==> config.mk <==
export PLATFORM = ihp-sg13g2
export DESIGN_NAME = gpio_cmd_master
export DESIGN_NICKNAME = d
export VERILOG_FILES = /design/src/rtl/gpio_cmd_master.sv
export SDC_FILE = /design/constraint.sdc
export NUM_CORES = 1
export LEC_CHECK = 0
export BUFFER_PORTS_ARGS = -buffer_cell sg13g2_buf_2
export CORE_MARGIN = 25
export CORE_UTILIZATION = 53
export CTS_CLUSTER_DIAMETER = 100
export DETAILED_ROUTE_END_ITERATION = 12
export PLACE_DENSITY = 0.87
export SKIP_CTS_REPAIR_TIMING = 1
export SYNTH_ARGS = -nofsm -noshare
export SYNTH_HDL_FRONTEND = slang
export SYNTH_SLANG_ARGS = --single-unit
==> constraint.sdc <==
create_clock -name i_CLK -period 1.65 [get_ports i_CLK]
set_input_delay 0.165 -clock i_CLK [delete_from_list [all_inputs] [get_ports i_CLK]]
set_output_delay 0.165 -clock i_CLK [all_outputs]
set_load 0.05 [all_outputs]
==> src/rtl/gpio_cmd_master.sv <==
// gpio_cmd_master
//
// Turns upstream commands into GPIO strobes for the control block. Each
// legal command loads opcode/payload onto o_GPIOctrl/o_GPIOdata, waits one
// setup cycle, then drives o_GPIOvalid high for VALID_HI cycles and low for
// VALID_LO cycles. A data request (op 3) samples i_MCUdata RESP_LAT cycles
// after the strobe rises. A go-to-run (op 4) then parks the block until the
// datapath reports end-of-process.
//
// Ports
//   i_CLK          clock, rising edge
//   i_rst          asynchronous reset, active low
//   i_cmd_valid    upstream command present
//   i_cmd_op       opcode: 0 kernel, 1 image size, 2 image pixel,
//                  3 data request, 4 go-to-run, 5..7 illegal
//   i_cmd_data     command payload
//   o_cmd_ready    block can take a command (IDLE only)
//   o_GPIOdata     payload toward the control block
//   o_GPIOctrl     opcode toward the control block
//   o_GPIOvalid    strobe the control block edge-detects
//   i_MCUdata      processed data returned by the datapath
//   i_EOP          end-of-process from the datapath
//   o_resp_data    captured read word
//   o_resp_valid   one-cycle pulse qualifying o_resp_data
//   o_run_active   high while waiting for i_EOP after go-to-run
//   o_cmd_err      one-cycle pulse when a command is rejected

module gpio_cmd_master #(
  parameter int VALID_HI = 2,
  parameter int VALID_LO = 2,
  parameter int RESP_LAT = 3
) (
  input  logic        i_CLK,
  input  logic        i_rst,
  input  logic        i_cmd_valid,
  input  logic [2:0]  i_cmd_op,
  input  logic [23:0] i_cmd_data,
  output logic        o_cmd_ready,
  output logic [23:0] o_GPIOdata,
  output logic [2:0]  o_GPIOctrl,
  output logic        o_GPIOvalid,
  input  logic [12:0] i_MCUdata,
  input  logic        i_EOP,
  output logic [12:0] o_resp_data,
  output logic        o_resp_valid,
  output logic        o_run_active,
  output logic        o_cmd_err
);

  typedef enum logic [2:0] {
    IDLE,
    SETUP,
    PULSE_HI,
    PULSE_LO,
    WAIT_EOP
  } state_t;

  // rise_cnt numbers the strobe cycles: 1 on the first high cycle, up to
  // VALID_HI+VALID_LO on the last low cycle. Both pulse phases and the read
  // sample point are decoded from it.
  localparam logic [4:0] HI_END  = 5'(VALID_HI);
  localparam logic [4:0] LO_END  = 5'(VALID_HI + VALID_LO);
  localparam logic [4:0] RESP_AT = 5'(RESP_LAT);
  localparam logic [2:0] OP_READ = 3'd3;
  localparam logic [2:0] OP_RUN  = 3'd4;

  state_t      state;
  state_t      state_next;
  logic        ready_en;
  logic        eop_seen;
  logic [4:0]  rise_cnt;
  logic        accept;
  logic        op_rejected;
  logic        start_cmd;
  logic        resp_sample;

  assign accept      = i_cmd_valid && o_cmd_ready;
  // A read is only meaningful once the datapath has finished a run.
  assign op_rejected = (i_cmd_op > OP_RUN) || ((i_cmd_op == OP_READ) && !eop_seen);
  assign start_cmd   = accept && !op_rejected;
  // o_GPIOctrl only ever holds an accepted legal opcode, so a 3 there during
  // the strobe means a legal read is in flight.
  assign resp_sample = ((state == PULSE_HI) || (state == PULSE_LO)) &&
                       (o_GPIOctrl == OP_READ) && (rise_cnt == RESP_AT);

  // State register
  always_ff @(posedge i_CLK or negedge i_rst) begin
    if (!i_rst) begin
      state <= IDLE;
    end else begin
      state <= state_next;
    end
  end

  // Next-state logic; rejected commands are accepted but never leave IDLE
  always_comb begin
    state_next = state;
    unique case (state)
      IDLE:     if (start_cmd) state_next = SETUP;
      SETUP:    state_next = PULSE_HI;
      PULSE_HI: if (rise_cnt == HI_END) state_next = PULSE_LO;
      PULSE_LO: begin
        if (rise_cnt == LO_END) begin
          state_next = (o_GPIOctrl == OP_RUN) ? WAIT_EOP : IDLE;
        end
      end
      WAIT_EOP: if (i_EOP) state_next = IDLE;
      default:  state_next = IDLE;
    endcase
  end

  // State-decoded outputs. ready_en keeps o_cmd_ready low through reset and
  // lets it rise on the first edge after release.
  always_comb begin
    o_cmd_ready  = 1'b0;
    o_GPIOvalid  = 1'b0;
    o_run_active = 1'b0;
    unique case (state)
      IDLE:     o_cmd_ready  = ready_en;
      PULSE_HI: o_GPIOvalid  = 1'b1;
      WAIT_EOP: o_run_active = 1'b1;
      default:  ;
    endcase
  end

  // Registered datapath: GPIO bus, read capture, flags and strobe counter
  always_ff @(posedge i_CLK or negedge i_rst) begin
    if (!i_rst) begin
      ready_en     <= 1'b0;
      eop_seen     <= 1'b0;
      rise_cnt     <= 5'd0;
      o_GPIOctrl   <= 3'd0;
      o_GPIOdata   <= 24'd0;
      o_resp_data  <= 13'd0;
      o_resp_valid <= 1'b0;
      o_cmd_err    <= 1'b0;
    end else begin
      ready_en     <= 1'b1;
      eop_seen     <= i_EOP || (eop_seen && !(start_cmd && (i_cmd_op == OP_RUN)));
      o_cmd_err    <= accept && op_rejected;
      o_resp_valid <= resp_sample;
      if (resp_sample) begin
        o_resp_data <= i_MCUdata;
      end
      if (start_cmd) begin
        o_GPIOctrl <= i_cmd_op;
        o_GPIOdata <= i_cmd_data;
      end
      unique case (state)
        SETUP:              rise_cnt <= 5'd1;
        PULSE_HI, PULSE_LO: rise_cnt <= rise_cnt + 5'd1;
        default:            rise_cnt <= 5'd0;
      endcase
    end
  end

endmodule
==> qor.csv <==
stage,metric,value,unit
run_status,status,completed,
clocking,cts_num_sinks,52,
finish,fin_cells,257,
logic_synthesis,yosysTopAreaCell,dfrbpq_1,
logic_synthesis,syn_nets,190,
grt,grt_pass1_vias,1593,
floorplanning,die_width,136,um
timing,tns,0,ns
worst_setup_path,reg2reg_to,o_GPIOdata[14]$_DFFE_PN0P_,
grt,grt_max_degree,9,
grt,use_metal3,9.43,%
logic_synthesis,synth_compound_area_share,1.82,%
timing,post-route-period-util,82.4,%
timing,slew_headroom,84.4,%
finish,finish.utilization,68.5,%
hold_path,worstHoldPathType,in2reg,
place,buffer_ports.inserted,88,
run,timing.max_cap.violations,0,
finish,antenna_cells,0,
timing,fmax,0.736,GHz
worst_setup_path,worstSetupStartpoint,state[1]$_DFFE_PN0P_,
timing,setup_viol,0,
clocking,cts-root-buf,buf_4,
clocking,htreeDepth,3,
worst_setup_path,critPathLaunchType,flip-flop,
routing,wl_per_cell,29.8,um
routing,drtPass1Iterations,4,
grt,antenna_found_initial,0,
grt,grt_remaining_overflow,0,
logic_synthesis,synth_area,3880,um^2
logic_synthesis,synthMuxAreaShare,18.4,%
logic_synthesis,synth_area_leaders,"dfrbpq_1 (66%), mux2_1 (17%), buf_8 (3.0%)",
worst_setup_path,worst_setup_path_end_kind,flip-flop,
worst_setup_path,crit_path_end,o_GPIOdata[14]$_DFFE_PN0P_,
logic_synthesis,yosys_warnings,1,
logic_synthesis,synthXorXnorAreaFrac,1.50,%
place,routabilityCongestion,0.583,
logic_synthesis,synth_flop_cell,dfrbpq_1,
power_and_ir_drop,p_leak,172,nW
timing,final_max_slew_viol_count,0,
power_and_ir_drop,irDropWorstVdd,4.77,mV
logic_synthesis,yosys.area.top_type_share,65.7,%
routing,drc,0,
clocking,clk_path_buf_depth,2,
power_and_ir_drop,power_density,928,nW/um^2
finish,final_cell_area,4840,um^2
timing,skew,0.00373,ns
clocking,clk_pin_slew_worst_paths,0.05,ns
finish,layout-drive-gt1-share,42.0,%
clocking,numCtsBuffers,9,
logic_synthesis,seq_area_frac_synth,65.7,%
worst_setup_path,rr_startpoint,state[1]$_DFFE_PN0P_,
logic_synthesis,synth_comb_area_leader,multiplexers,
logic_synthesis,synthCells,146,
worst_setup_path,r2r_slack,0.29,ns
clocking,insertion_delay,0.23,ns
grt,grt-busiest-layer,Metal2,
worst_setup_path,cp.required,1.77,ns
grt,grt_util_metal4,0,%
finish,fillers,318,
floorplanning,start_util,54.9,%
timing,tightest_slew,0.391,ns
clocking,cts_tree,done,
floorplanning,ios,89,
grt,metal2_usage,14.6,%
grt,grt_usage,5.86,%
routing,ant_nets,0,
timing,drv_fanout,0,
logic_synthesis,synth.ff_latch_count,52,
floorplanning,core_area,7070,um^2
floorplanning,nWellTaps,0,
power_and_ir_drop,power,4.49,mW
floorplanning,fp-row-count,22,
place,dp_hpwl,6350,um
timing,worst_slack,0.291,ns
finish,nets,299,
floorplanning,die_h,136,um
worst_setup_path,critPathKind,reg2reg,
timing,rsz0062_at_grt,no,
finish,area_delta_synth_final,24.8,%
grt,grt_pass1_wl,11300,um
floorplanning,dieArea,18400,um^2
place,dpl_cell_area,4680,um^2
place,placed_cells,244,
routing,drt_iter0_drc,64,
worst_setup_path,rr_worst_depth,5,
worst_setup_path,path_max_fanout,8,
logic_synthesis,synth_area_per_cell,26.6,um^2
place,post-place-ws,0.284,ns
timing,hold_violations,0,
routing,totalWireLength,7650,um
logic_synthesis,yosys.area_share.simple,8.47,%
routing,vias_per_cell,5.48,
timing,hold_slack,0.102,ns
routing,vias,1408,
worst_setup_path,cp.arrival,1.48,ns
logic_synthesis,ys_types,27,
timing,fin_crit,1.36,ns
[flip-flops by register name (all words and copies together), names as in the netlist]
name and count:
o_resp_valid 1, o_cmd_err 1, state 3, o_resp_data 13
ready_en 1, rise_cnt 5, o_GPIOctrl 3, o_GPIOdata 24
eop_seen 1
[worst min-delay path by stage]
stage                                  start                   to  slack (ns)  cells after the start
after global placement    eop_seen$_DFF_PN0_   eop_seen$_DFF_PN0_        0.30                      1
after floorplan                  i_cmd_valid  o_cmd_err$_DFF_PN0_        0.25                      2
after global routing                   i_EOP   eop_seen$_DFF_PN0_        0.08                      2
after CTS                        i_cmd_valid  o_cmd_err$_DFF_PN0_         0.1                      3
final                                  i_EOP   eop_seen$_DFF_PN0_        0.10                      2
after detailed placement  eop_seen$_DFF_PN0_   eop_seen$_DFF_PN0_        0.30                      1
[metal layers]
metal,vias to the layer above,routed length (um)
Metal4,0,78
Metal1,774,-
Metal2,618,4070
Metal3,16,3500
Metal5,-,0
[worst max-delay path, cell delays in order (launching register included)]
cell      delay (ns)
dfrbpq_1        0.23
nor4_2          0.24
and3_1          0.29
buf_2           0.20
buf_8           0.12
mux2_1          0.15
[cells in the final DEF, fill, tap and decap left out]
cell type	n
nand2b_2	1
a21o_1	2
nand3_1	1
or2_1	1
mux2_1	36
inv_1	7
nand2_1	4
and2_1	2
inv_4	1
inv_2	1
xnor2_1	2
buf_1	13
buf_8	1
nor2_1	9
tiehi	1
xor2_1	2
nor2b_1	2
nor3_1	2
buf_2	89
nor4_2	2
dfrbpq_1	52
nand3b_1	2
mux2_2	3
or2_2	1
a21oi_1	2
nor4_1	2
nand4_1	3
and3_1	1
o21ai_1	3
buf_4	9
[power breakdown]
| part | switching [mW] | internal, mW |
|---|---|---|
| sequential | 0.203 | 2.35 |
| combinational | 0.962 | 0.516 |
| clock | 0.250 | 0.208 |
[cells in the mapped netlist, types with 3 or more instances]
| cell type | number |
|---|---|
| buf_8 | 5 |
| dfrbpq_1 | 52 |
| inv_1 | 3 |
| mux2_1 | 36 |
| mux2_2 | 3 |
| nand2_1 | 4 |
| nand4_1 | 3 |
| nor2_1 | 9 |
| o21ai_1 | 3 |
[logic make-up (layout without fill, tap and decap cells)]
family                    count (synthesis)  count (layout)
buffers and inverters                    10             121
AOI/OAI and AO/OA                         7               7
muxes                                    39              39
other                                     1               1
DFF                                      52              52
xor gates and xnor gates                  4               4
and+or+nand+nor                          33              33
[layout make-up]
cell class | count | area [um^2] | share of cell area (%)
repair buffers | 103 | 925 | 19.1
clock buffers | 9 | 131 | 2.70
multi-input cells | 83 | 1170 | 24.2
tie cells | 1 | 7.26 | 0.150
clock inverters | 4 | 21.8 | 0.450
flip-flops and latches | 52 | 2550 | 52.7
inverters | 5 | 34.5 | 0.713
Note: power is estimated with default switching activity, not from simulation.
